--- config.mk ---
export PLATFORM = asap7
export DESIGN_NAME = samp_seq_gen
export DESIGN_NICKNAME = d
export VERILOG_FILES = /design/src/rtl/samp_seq_gen.sv
export SDC_FILE = /design/constraint.sdc
export NUM_CORES = 1
export LEC_CHECK = 0
export BUFFER_PORTS_ARGS = -buffer_cell BUFx2_ASAP7_75t_R
export CAP_MARGIN = 0
export CORE_AREA = 1.5 1.5 15.3 12.1
export CORNER = BC
export CTS_BUF_LIST = BUFx4_ASAP7_75t_R BUFx8_ASAP7_75t_R
export CTS_CLUSTER_SIZE = 40
export DETAILED_ROUTE_END_ITERATION = 16
export DIE_AREA = 0 0 16.8 13.6
export PLACE_DENSITY = 0.39
export SLEW_MARGIN = 20
export SYNTH_ARGS = -nofsm -noshare
export SYNTH_HDL_FRONTEND = slang
export SYNTH_SLANG_ARGS = --single-unit
--- constraint.sdc ---
# times in ps, capacitances in fF
create_clock -name clk -period 330 [get_ports clk]
set_input_delay 16.5 -clock clk [delete_from_list [all_inputs] [get_ports clk]]
set_output_delay 16.5 -clock clk [all_outputs]
set_load 2 [all_outputs]
--- src/rtl/samp_seq_gen.sv ---
`default_nettype none
// +----------------------------------------------------------------------------+
// | Module      : samp_seq_gen                                                 |
// | Description : ADC sampling-sequence generator. Frames each sample strobe   |
// |               with setup/hold guard intervals on the p/n enables, then     |
// |               issues a one-cycle conversion start and waits for done.      |
// |               Single-shot and continuous modes.                            |
// |               Optional CONVERT timeout: define SAMP_SEQ_TIMEOUT_EN.        |
// | Revision    : 1.0 - initial release                                        |
// +----------------------------------------------------------------------------+
module samp_seq_gen #(
    parameter int SW    = 8,
    parameter int GUARD = 2,
    parameter int CW    = 16
`ifdef SAMP_SEQ_TIMEOUT_EN
    ,
    parameter int TO_CYC = 1024
`endif
) (
    input  logic          clk,
    input  logic          rst_n,
    input  logic          start,
    input  logic          cont,
    input  logic          abort,
    input  logic [SW-1:0] samp_len,
    input  logic          p_mask,
    input  logic          n_mask,
    input  logic          conv_done,
    output logic          seq_samp,
    output logic          samp_p_en,
    output logic          samp_n_en,
    output logic          conv_start,
    output logic          busy,
    output logic [CW-1:0] frame_cnt
`ifdef SAMP_SEQ_TIMEOUT_EN
    ,
    output logic          timeout
`endif
);

    // Phase counter must hold both the guard length and the sample length.
    localparam int C_GUARD_W = $clog2(GUARD + 1);
    localparam int C_CNT_W   = (SW > C_GUARD_W) ? SW : C_GUARD_W;
    localparam logic [C_CNT_W-1:0] C_GUARD_LAST = C_CNT_W'(GUARD - 1);

`ifdef SAMP_SEQ_TIMEOUT_EN
    localparam int C_TO_W = $clog2(TO_CYC + 1);
    localparam logic [C_TO_W-1:0] C_TO_LAST = C_TO_W'(TO_CYC - 1);
`endif

    typedef enum logic [2:0] {
        ST_IDLE    = 3'd0,
        ST_SETUP   = 3'd1,
        ST_SAMPLE  = 3'd2,
        ST_RELEASE = 3'd3,
        ST_CONVERT = 3'd4
    } state_t;

    state_t              state_q, state_d;
    logic [C_CNT_W-1:0]  cnt_q, cnt_d;
    logic [SW-1:0]       len_q, len_d;
    logic                p_lat_q, p_lat_d;
    logic                n_lat_q, n_lat_d;
    logic [CW-1:0]       frame_cnt_q, frame_cnt_d;
    logic                seq_samp_q, seq_samp_d;
    logic                p_en_q, p_en_d;
    logic                n_en_q, n_en_d;
    logic                conv_start_q, conv_start_d;
    logic                busy_q, busy_d;
    logic                latch;
    logic                enables_on;
    logic [C_CNT_W-1:0]  samp_last;
`ifdef SAMP_SEQ_TIMEOUT_EN
    logic [C_TO_W-1:0]   to_cnt_q, to_cnt_d;
    logic                timeout_q, timeout_d;
`endif

    // Latched length is never 0, so L-1 cannot underflow.
    assign samp_last = C_CNT_W'(len_q) - C_CNT_W'(1);

    // Next-state, frame latching and registered-output precompute.
    always_comb begin
        state_d     = state_q;
        cnt_d       = cnt_q;
        len_d       = len_q;
        p_lat_d     = p_lat_q;
        n_lat_d     = n_lat_q;
        frame_cnt_d = frame_cnt_q;
        latch       = 1'b0;
`ifdef SAMP_SEQ_TIMEOUT_EN
        to_cnt_d    = '0;
        timeout_d   = timeout_q;
`endif

        case (state_q)
            ST_IDLE: begin
                if (start && (p_mask || n_mask)) begin
                    state_d = ST_SETUP;
                    cnt_d   = '0;
                    latch   = 1'b1;
`ifdef SAMP_SEQ_TIMEOUT_EN
                    timeout_d = 1'b0;
`endif
                end
            end
            ST_SETUP: begin
                if (cnt_q == C_GUARD_LAST) begin
                    state_d = ST_SAMPLE;
                    cnt_d   = '0;
                end else begin
                    cnt_d = cnt_q + C_CNT_W'(1);
                end
            end
            ST_SAMPLE: begin
                if (cnt_q == samp_last) begin
                    state_d = ST_RELEASE;
                    cnt_d   = '0;
                end else begin
                    cnt_d = cnt_q + C_CNT_W'(1);
                end
            end
            ST_RELEASE: begin
                if (cnt_q == C_GUARD_LAST) begin
                    state_d = ST_CONVERT;
                    cnt_d   = '0;
                end else begin
                    cnt_d = cnt_q + C_CNT_W'(1);
                end
            end
            ST_CONVERT: begin
                if (conv_done) begin
                    frame_cnt_d = frame_cnt_q + CW'(1);
                    cnt_d       = '0;
                    if (cont && (p_mask || n_mask)) begin
                        state_d = ST_SETUP;
                        latch   = 1'b1;
                    end else begin
                        state_d = ST_IDLE;
                    end
                end
`ifdef SAMP_SEQ_TIMEOUT_EN
                else if (to_cnt_q == C_TO_LAST) begin
                    state_d   = ST_IDLE;
                    timeout_d = 1'b1;
                end else begin
                    to_cnt_d = to_cnt_q + C_TO_W'(1);
                end
`endif
            end
            default: begin
                state_d = ST_IDLE;
                cnt_d   = '0;
            end
        endcase

        if (latch) begin
            len_d   = (samp_len == '0) ? SW'(1) : samp_len;
            p_lat_d = p_mask;
            n_lat_d = n_mask;
        end

        // Abort overrides everything, including a same-cycle done accept.
        if (abort) begin
            state_d     = ST_IDLE;
            cnt_d       = '0;
            frame_cnt_d = frame_cnt_q;
`ifdef SAMP_SEQ_TIMEOUT_EN
            to_cnt_d    = '0;
            timeout_d   = timeout_q;
`endif
        end

        // Outputs are decoded from the next state so they come straight off flops.
        enables_on   = (state_d == ST_SETUP) || (state_d == ST_SAMPLE) ||
                       (state_d == ST_RELEASE);
        p_en_d       = enables_on && p_lat_d;
        n_en_d       = enables_on && n_lat_d;
        seq_samp_d   = (state_d == ST_SAMPLE);
        conv_start_d = (state_d == ST_CONVERT) && (state_q != ST_CONVERT);
        busy_d       = (state_d != ST_IDLE);
    end

    // State, frame context and output registers.
    always_ff @(posedge clk or negedge rst_n) begin
        if (!rst_n) begin
            state_q      <= ST_IDLE;
            cnt_q        <= '0;
            len_q        <= SW'(1);
            p_lat_q      <= 1'b0;
            n_lat_q      <= 1'b0;
            frame_cnt_q  <= '0;
            seq_samp_q   <= 1'b0;
            p_en_q       <= 1'b0;
            n_en_q       <= 1'b0;
            conv_start_q <= 1'b0;
            busy_q       <= 1'b0;
        end else begin
            state_q      <= state_d;
            cnt_q        <= cnt_d;
            len_q        <= len_d;
            p_lat_q      <= p_lat_d;
            n_lat_q      <= n_lat_d;
            frame_cnt_q  <= frame_cnt_d;
            seq_samp_q   <= seq_samp_d;
            p_en_q       <= p_en_d;
            n_en_q       <= n_en_d;
            conv_start_q <= conv_start_d;
            busy_q       <= busy_d;
        end
    end

`ifdef SAMP_SEQ_TIMEOUT_EN
    // CONVERT wait counter and sticky timeout flag.
    always_ff @(posedge clk or negedge rst_n) begin
        if (!rst_n) begin
            to_cnt_q  <= '0;
            timeout_q <= 1'b0;
        end else begin
            to_cnt_q  <= to_cnt_d;
            timeout_q <= timeout_d;
        end
    end

    assign timeout = timeout_q;
`endif

    assign seq_samp   = seq_samp_q;
    assign samp_p_en  = p_en_q;
    assign samp_n_en  = n_en_q;
    assign conv_start = conv_start_q;
    assign busy       = busy_q;
    assign frame_cnt  = frame_cnt_q;

endmodule

`default_nettype wire

# Word level (Yosys, flattened, before mapping)
# Index checks and enable logic that the tools add are counted.
[totals] regBits=42 input_bits=16 elab_cells=63
[classes] n_addsub=3 eq_ne=13 n_mux=21 bitwise_logic=1 reduce_logical=14
[op_table] operator="2-to-1 mux 8 bit" n=6
[op_table] operator="case mux 8 bit (4 select lines)" n=1
[op_table] operator="2-to-1 mux 3 bit" n=6
[op_table] operator="adder 16 x 1 -> 16 bit (second input constant)" n=1
[op_table] operator="case mux 3 bit (5 select lines)" n=1
[op_table] operator="equality test 3 x 2 -> 1 bit (second input constant)" n=4
[op_table] operator="inequality test 3 bit (second input constant)" n=3
[op_table] operator="adder 8 x 1 -> 8 bit (second input constant)" n=1
[op_table] operator="equality test 8 x 1 -> 1 bit (second input constant)" n=1
[op_table] operator="equality test 8 bit" n=1
[op_table] operator="zero test 8 bit" n=1
[op_table] operator="subtractor 8 x 1 -> 8 bit (second input constant)" n=1
[op_table] operator="equality test 3 x 1 -> 1 bit (second input constant)" n=2
[op_table] operator="equality test 3 bit (second input constant)" n=2
[op_table] operator="2-to-1 mux 1 bit" n=6
[op_table] operator="logical AND 1 bit" n=5
[op_table] operator="zero test 3 bit" n=1
[op_table] operator="logical OR 1 bit" n=3
[op_table] operator="AND reduction 3 bit" n=1
[op_table] operator="nonzero test 3 bit" n=1
[op_table] operator="case mux 1 bit (2 select lines)" n=1
[op_table] operator="AND reduction 2 bit" n=1
[op_table] operator="OR reduction 2 bit" n=1
[op_table] operator="NOT 1 bit" n=1

# Logic depth before layout (Yosys ltp)
# Gate-level depths: netlist of run 1.
[logic_depth] depth_word=10 depth_mapped=9 depth_no_buf=7

# Worst setup path before layout of run 1
# Ideal clock, no wire load.
[synth_timing] path_type="register to register" startpoint="register state_q[0]" endpoint="register frame_cnt_q[15], in the netlist frame_cnt[15]" arrival_ps=263.9 required_ps=314.7 path_slack_ps=50.8 stages_incl_launch_ff=9 n_path_buf=1 cell_sequence="DFFASRHQNx1 NAND2x1 OR5x1 BUFx3 OR4x2 OR4x2 OR4x2 OR3x2 XNOR2x1"
[synth_via] elab_chain_cells=2
[synth_lines] element="start: declaration" line="59" text="state_t state_q, state_d;"
[synth_lines] element="start signal: assignment" line="198" text="state_q <= state_d;"
[synth_lines] element="equality test 3 bit" line="95" text="case (state_q)"
[synth_lines] element="AND reduction 3 bit (no line)"
[synth_lines] element="end signal: assignment" line="203" text="frame_cnt_q <= frame_cnt_d;"
[synth_lines] element="end: declaration" line="64" text="logic [CW-1:0] frame_cnt_q, frame_cnt_d;"
# No other way between the ends.
# A chain may end at the register's enable or synchronous reset.

# Worst setup path in the final report of run 1
# Same ends and word-level chain as after synthesis.

==> run_results.csv, run 1 <==
group,metric,value,unit
synthesis,syn_avg_cell_area,0.146,µm²
grt,grt_pass1_wl,1070,µm
synthesis,synth_cell_type_count,32,
timing,setup_viol,0,
worst_setup_path,cp-start-kind,"flip-flop",
finish,utilization,29.9,%
pwr,peakVddDrop,0.00178,V
clock_tree,cts_setup_buffers,0,
clock_tree,clock-sinks,42,
detailed_routing,route.m3.wl,280,µm
timing,tns,0,ps
clock_tree,insertion_delay,44,ps
synthesis,synth_top_cell_by_area,"DFFASRHQNx1",
detailed_routing,drtIter0Drc,85,
worst_setup_path,end_kind,"flip-flop",
timing,slew_viol_final,0,
timing,max_freq,3610,MHz
hold_path,worstHoldPathType,"in -> reg",
worst_setup_path,arrival,307,ps
synthesis,ys_seq_area_share,47.3,%
clock_tree,clk_pin_slew_worst_paths,20,ps
grt,first_global_vias,2225,
detailed_routing,ant_nets,0,
synthesis,async_flop_share,100,%
detailed_routing,routed_wl,670,µm
timing,fin_crit,277,ps
grt,grt_usage,3.66,%
clock_tree,cts_resized,0,
worst_setup_path,path_class,"reg -> reg",
synthesis,syn_inst,231,
synthesis,netlist_area,33.6,µm²
grt,overflow,0,
detailed_routing,route.detailed.drc,0,
finish,drive_gt1_share,35.7,%
timing,slew_headroom,54.3,%
timing,rsz0062_at_grt,"false",
hold_path,holdCritStartpoint,"conv_done",
clock_tree,cts_inserted_buffers,5,
synthesis,yosys.area.top_type_share,47.3,%
timing,worst_pin_slew,146,ps
finish,nets,348,
clock_tree,cts_htree_levels,2,
floorplanning,ios,37,
worst_setup_path,worstPathRequired,360,ps
clock_tree,clockBufferDepth,2,
synthesis,synth_common_cells,"42 x DFFASRHQNx1, 42 x INVx1, 17 x AO21x1, 17 x XNOR2x2, 13 x NOR2x1",
flow_run,maxCapViolations,0,
detailed_routing,vias,2372,
placement,place_congestion,0.526,
detailed_routing,wl_per_cell,1.64,µm
worst_setup_path,crit_fanout,5,
finish,fill_cells,676,
floorplanning,coreArea,141,µm²
grt,grt_max_degree,43,
pwr,p_leak,0.0207,µW
timing,clock_skew,3.08,ps
placement,portBuffers,36,
detailed_routing,via_per_inst,5.80,
floorplanning,dieHeight,13.6,µm
detailed_routing,drtPass1Iterations,4,
detailed_routing,m4_length,36,µm
pwr,power.density,9270,nW/µm²
synthesis,ys_warn_count,1,
worst_setup_path,setup.worst_path.start,"state_q[0]",
detailed_routing,m2Wirelength,331,µm
worst_setup_path,r2r_start,"state_q[0]",
floorplanning,die-area,228,µm²
floorplanning,initial_utilization,23.8,%
synthesis,ys_seq_elements,42,
finish,diodes,0,
floorplanning,rows,38,
placement,place_hpwl,485,µm
timing,finalHoldViolCount,0,
finish,area.growth.synth_to_final,25.7,%
floorplanning,die_w,16.8,µm
clock_tree,tritoncts,"built",
timing,fin_crit_sh,84.0,%
synthesis,synth.area.top_cells,"DFFASRHQNx1 47%, XNOR2x2 8.1%, INVx1 5.5%",
synthesis,synth_ff_type,"DFFASRHQNx1",
status,status,"finished, final reports clean",
clock_tree,cts_hold_buf,23,
clock_tree,cts-root-buf,"BUFx4",
==> state kept, by name, indices dropped and copies added, names as in the netlist <==
signal	flops
n_lat_q	1
len_q	8
samp_n_en	1
seq_samp	1
state_q	3
frame_cnt	16
cnt_q	8
samp_p_en	1
conv_start	1
busy	1
p_lat_q	1
==> worst max-delay path: stages, from the launching register on <==
cell         delay [ps]
DFFASRHQNx1          54
NAND2x1              18
OR5x1                38
OR4x2                38
OR4x2                38
OR4x2                39
OR3x2                29
XNOR2x1               9
==> metrics by stage <==
| stage | hold slack, ps | setup slack (ps) | total power (µW) | std cells | area, µm² |
|---|---|---|---|---|---|
| 4_1_cts | 6.22 | 52.3 | 398 | 409 | 42.3 |
| 2_1_floorplan | -9.29 | 50.8 | 254 | 272 | 35.4 |
| 3_5_place_dp | 29.4 | 56.2 | 275 | 378 | 39.8 |
| 6_report | 6.87 | 52.8 | 392 | 409 | 42.3 |
| 5_1_grt | 6.52 | 47.1 | 412 | 409 | 42.3 |
| 3_3_place_gp | 29.8 | 57.3 | 275 | 378 | 39.8 |
==> routing by layer <==
layer	global-route usage, %	part of all wire [%]	vias up
M7	0	0	-
M6	0	0	0
M5	1.16	3.3	0
M4	1.51	5.4	22
M3	6.25	42	87
M2	9.06	49	1346
M1	-	-	917
==> report_power, final <==
group / internal [µW] / switching [µW]
clock network: 47.1 / 68.9
registers: 153 / 17.1
logic: 56.9 / 48.6
total: 257 / 135
==> kinds of logic (layout without fill, tap and decap cells) <==
group / count (synthesis) / in the layout / share of synthesized area [%]
AND/OR/NAND/NOR: 73 / 73 / 21.2
other: 1 / 42 / 0.130
flip-flops: 42 / 42 / 47.3
AO/OA/AOI/OAI: 44 / 44 / 13.8
buffers and inverters: 49 / 110 / 7.02
XOR/XNOR: 22 / 22 / 10.5
==> layout make-up <==
| class | count | area (µm²) | area share, % |
|---|---|---|---|
| Tap cell | 76 | 2.22 | 5.24 |
| Timing Repair Buffer | 60 | 4.39 | 10.4 |
| Clock buffer | 6 | 0.612 | 1.45 |
| Tie cell | 42 | 1.84 | 4.34 |
| Inverter | 42 | 1.84 | 4.34 |
| Sequential cell | 42 | 15.9 | 37.7 |
| Clock inverter | 2 | 0.160 | 0.379 |
| Multi-Input combinational cell | 139 | 15.3 | 36.2 |
==> layout by cell type, fill, tap and decap left out, types with 2 or more instances in the layout <==
| master | count |
|---|---|
| AND2x2 | 8 |
| AND3x1 | 8 |
| AND4x1 | 7 |
| AND5x1 | 3 |
| AO21x1 | 17 |
| AOI21x1 | 4 |
| BUFx2 | 59 |
| BUFx4 | 6 |
| DFFASRHQNx1 | 42 |
| INVx1 | 42 |
| NAND2x1 | 5 |
| NOR2x1 | 13 |
| OA211x2 | 2 |
| OA21x2 | 7 |
| OAI21x1 | 10 |
| OAI22x1 | 2 |
| OR2x2 | 5 |
| OR3x1 | 8 |
| OR3x4 | 3 |
| OR4x1 | 3 |
| OR4x2 | 3 |
| OR5x1 | 3 |
| TIEHIx1 | 42 |
| XNOR2x2 | 17 |
| XOR2x2 | 4 |
==> path summary, 6_finish.rpt <==
kind                       depth (start not counted)  slack, ps       endpoint
max in group asynchronous                          2        260       len_q[0]
max reg2reg                                        7         53  frame_cnt[15]
max                                                7         53  frame_cnt[15]
min                                                4          7     state_q[2]
min reg2reg                                        2         42  frame_cnt[15]
min in group asynchronous                          2          7   frame_cnt[4]
(Power assumes the default switching activity.)
==> run 2, diff against run 1 <==
ABC_AREA = 1   (was default)
CORE_AREA = 1.5 1.5 16.7 13.1   (was 1.5 1.5 15.3 12.1)
DIE_AREA = 0 0 18.2 14.6   (was 0 0 16.8 13.6)
PLACE_DENSITY = 0.4   (was 0.39)
clock period = 228 ps   (was 330 ps; I/O delays follow)
==> run_results.csv, run 2 <==
group,metric,value,unit
finish,largest_register_ffs,16,
pwr,seqPwrFrac,35.3,%
worst_setup_path,r2r_slack,-2,ps
grt,first_global_vias,2711,
worst_setup_path,crit_fanout,7,
clock_tree,clockBufferDepth,2,
synthesis,netlist_area,40.7,µm²
finish,drive_gt1_share,33.8,%
pwr,intPower,384,µW
placement,place_congestion,0.529,
floorplanning,initial_utilization,23.7,%
detailed_routing,route.detailed.drc,0,
finish,nets,444,
placement,portBuffers,36,
detailed_routing,drtIter0Drc,35,
hold_path,hold_end,"conv_start",
timing,timing.hold.ws,1.79,ps
detailed_routing,via_per_inst,5.52,
synthesis,synth_common_cells,"59 x INVx1, 42 x DFFASRHQNx1, 33 x NAND2x1",
timing,slew_viol_final,0,
floorplanning,die_w,18.2,µm
detailed_routing,routed_wl,840,µm
worst_setup_path,cp-start-kind,"flip-flop",
synthesis,synth.area.top_cells,"DFFASRHQNx1 39%, NAND2x1 7.1%, XOR2x2 7.1%",
timing,fin_crit,230,ps
worst_setup_path,path_class,"reg -> reg",
synthesis,ys_seq_area_share,39.1,%
timing,setup_slack,-2.13,ps
synthesis,ys_warn_count,1,
clock_tree,clock-sinks,42,
worst_setup_path,r2r-end,"cnt_q[5]",
timing,tns,-8.19,ps
grt,grt_usage,4.01,%
timing,fin_crit_sh,101,%
flow_run,maxCapViolations,0,
worst_setup_path,reg2regPathDepth,10,
pwr,p_leak,0.0272,µW
clock_tree,tritoncts,"built",
worst_setup_path,arrival,260,ps
finish,multiInputGateArea,21.2,µm²
finish,mostFrequentLayoutCells,"59 x BUFx2, 58 x INVx1, 42 x DFFASRHQNx1, 42 x TIEHIx1, 33 x NAND2x1",
floorplanning,die-area,266,µm²
synthesis,synth_ff_type,"DFFASRHQNx1",
floorplanning,rows,42,
synthesis,ys_seq_elements,42,
pwr,p_total,655,µW
synthesis,synth_cell_type_count,28,
detailed_routing,vias,2830,
pwr,netSwitchingFraction,41.4,%
placement,place_hpwl,664,µm
clock_tree,cts-root-buf,"BUFx4",
timing,max_freq,4350,MHz
synthesis,synthMostInstantiatedCell,"INVx1",
hold_path,holdCritStartpoint,"abort",
finish,final_common_cell,"BUFx2",
pwr,combPwrFrac,39.5,%
floorplanning,coreArea,172,µm²
detailed_routing,wl_per_cell,1.64,µm
timing,finalHoldViolCount,0,
synthesis,synth_top_cell_by_area,"DFFASRHQNx1",
grt,grt_pass1_wl,1360,µm
finish,fill_cells,847,
detailed_routing,ant_nets,0,
hold_path,worstHoldPathType,"in -> reg",
grt,grt_max_degree,31,
synthesis,async_flop_share,100,%
finish,final_cell_area,51.9,µm²
clock_tree,cts_inserted_buffers,5,
placement,placed_area,49.1,µm²
hold_path,min_path_cells,4,
floorplanning,dieHeight,14.6,µm
synthesis,yosys.area.top_type_share,39.1,%
timing,worst_pin_slew,111,ps
pwr,power.density,12600,nW/µm²
timing,setup_viol,6,
pwr,p_sw,271,µW
finish,regArea,15.9,µm²
timing,clock_skew,3.14,ps
clock_tree,cts_htree_levels,2,
timing,slew_headroom,65.4,%
floorplanning,ios,37,
clock_tree,insertion_delay,44,ps
synthesis,syn_inst,299,
pwr,pwr-share-clk,25.2,%
status,violations,"negative setup slack",
detailed_routing,drtPass1Iterations,4,
worst_setup_path,worstPathRequired,258,ps
timing,rsz0062_at_grt,"true",
synthesis,syn_avg_cell_area,0.136,µm²
pwr,peakVddDrop,0.00394,V
worst_setup_path,end_kind,"flip-flop",
finish,area.growth.synth_to_final,27.4,%
placement,dp_slack,-4.73,ps
status,status,"finished with violations",
worst_setup_path,r2r_start,"len_q[1]",
finish,diodes,0,
grt,overflow,0,
clock_tree,clk_pin_slew_worst_paths,21,ps
## run 2: cell types whose count changed after synthesis, sizes merged, moves of 8 or more
cell   change
OAI21     +11
INV       +21
OR3       -11
NOR2      +17
NAND2     +32
XNOR2     -16
NOR3       +9
AOI21     +12
NAND3      +8
XOR2      +15
## run 2: worst max-delay path by stage
stage / start / end / cells past startpoint
3_3_place_gp: len_q[1] / cnt_q[6] / 10
4_1_cts: len_q[0] / cnt_q[6] / 11
3_5_place_dp: len_q[1] / cnt_q[6] / 10
5_1_grt: len_q[1] / cnt_q[4] / 11
2_1_floorplan: len_q[2] / cnt_q[5] / 11
6_report: len_q[1] / cnt_q[5] / 10
## run 2: routing by layer
| metal | vias to the layer above | wire, µm | track usage, % | share of wire (%) |
|---|---|---|---|---|
| M2 | 1581 | 413 | 10.2 | 49 |
| M6 | 0 | 0 | 0 | 0 |
| M3 | 89 | 356 | 6.99 | 42 |
| M1 | 1136 | - | - | - |
| M5 | 0 | 17 | 0.767 | 2.0 |
| M4 | 24 | 52 | 1.75 | 6.2 |
| M7 | - | 0 | 0 | 0 |
## run 2: kinds of logic (layout without fill, tap and decap cells)
kind of cell | Yosys count | after routing | synth area share (%)
AND/OR/NAND/NOR | 110 | 110 | 29.0
flip-flops | 42 | 42 | 39.1
AO/OA/AOI/OAI | 55 | 55 | 14.8
XOR/XNOR | 21 | 21 | 8.31
other | 1 | 42 | 0.107
buffers and inverters | 70 | 159 | 8.70
## run 2: critical path, cell delays in order, from the launching register on
cell and delay, ps:
DFFASRHQNx1 59, AND2x2 27, NAND2x1 20, OAI21x1 11, AOI21x1 11, NOR2x1 11
NAND2x1 14, INVx1 9, AOI21x1 12, OAI21x1 25, OAI21x1 14
## run 2: per-stage QoR
step,utilization [%],instances
floorplan,-,340
global placement,28.5,478
detailed placement,28.5,478
CTS,30.1,512
global route,30.1,513
finish,30.1,513
## run 2: power groups by stage
stage	combinational (µW)	clock (µW)	sequential, µW
after floorplan	194	0	232
after global placement	243	0	237
after detailed placement	243	0	237
after CTS	258	174	231
after global routing	273	181	233
final	258	165	231
## run 2: timing repair
action,4_1_cts,5_1_grt
hold endpoints to repair,49,0
pin swaps,10,4
cloned,0,0
setup buffers,3,1
resized for setup,1,0
hold buffers,23,0
setup endpoints to repair,8,10
## run 2: cell type report
cell class | count | share of cell area (%)
Tie cell | 42 | 3.54
Tap cell | 84 | 4.72
Clock buffer | 5 | 0.984
Inverter | 63 | 5.45
Clock inverter | 3 | 0.450
Multi-Input combinational cell | 186 | 40.9
Sequential cell | 42 | 30.7
Timing Repair Buffer | 88 | 13.3
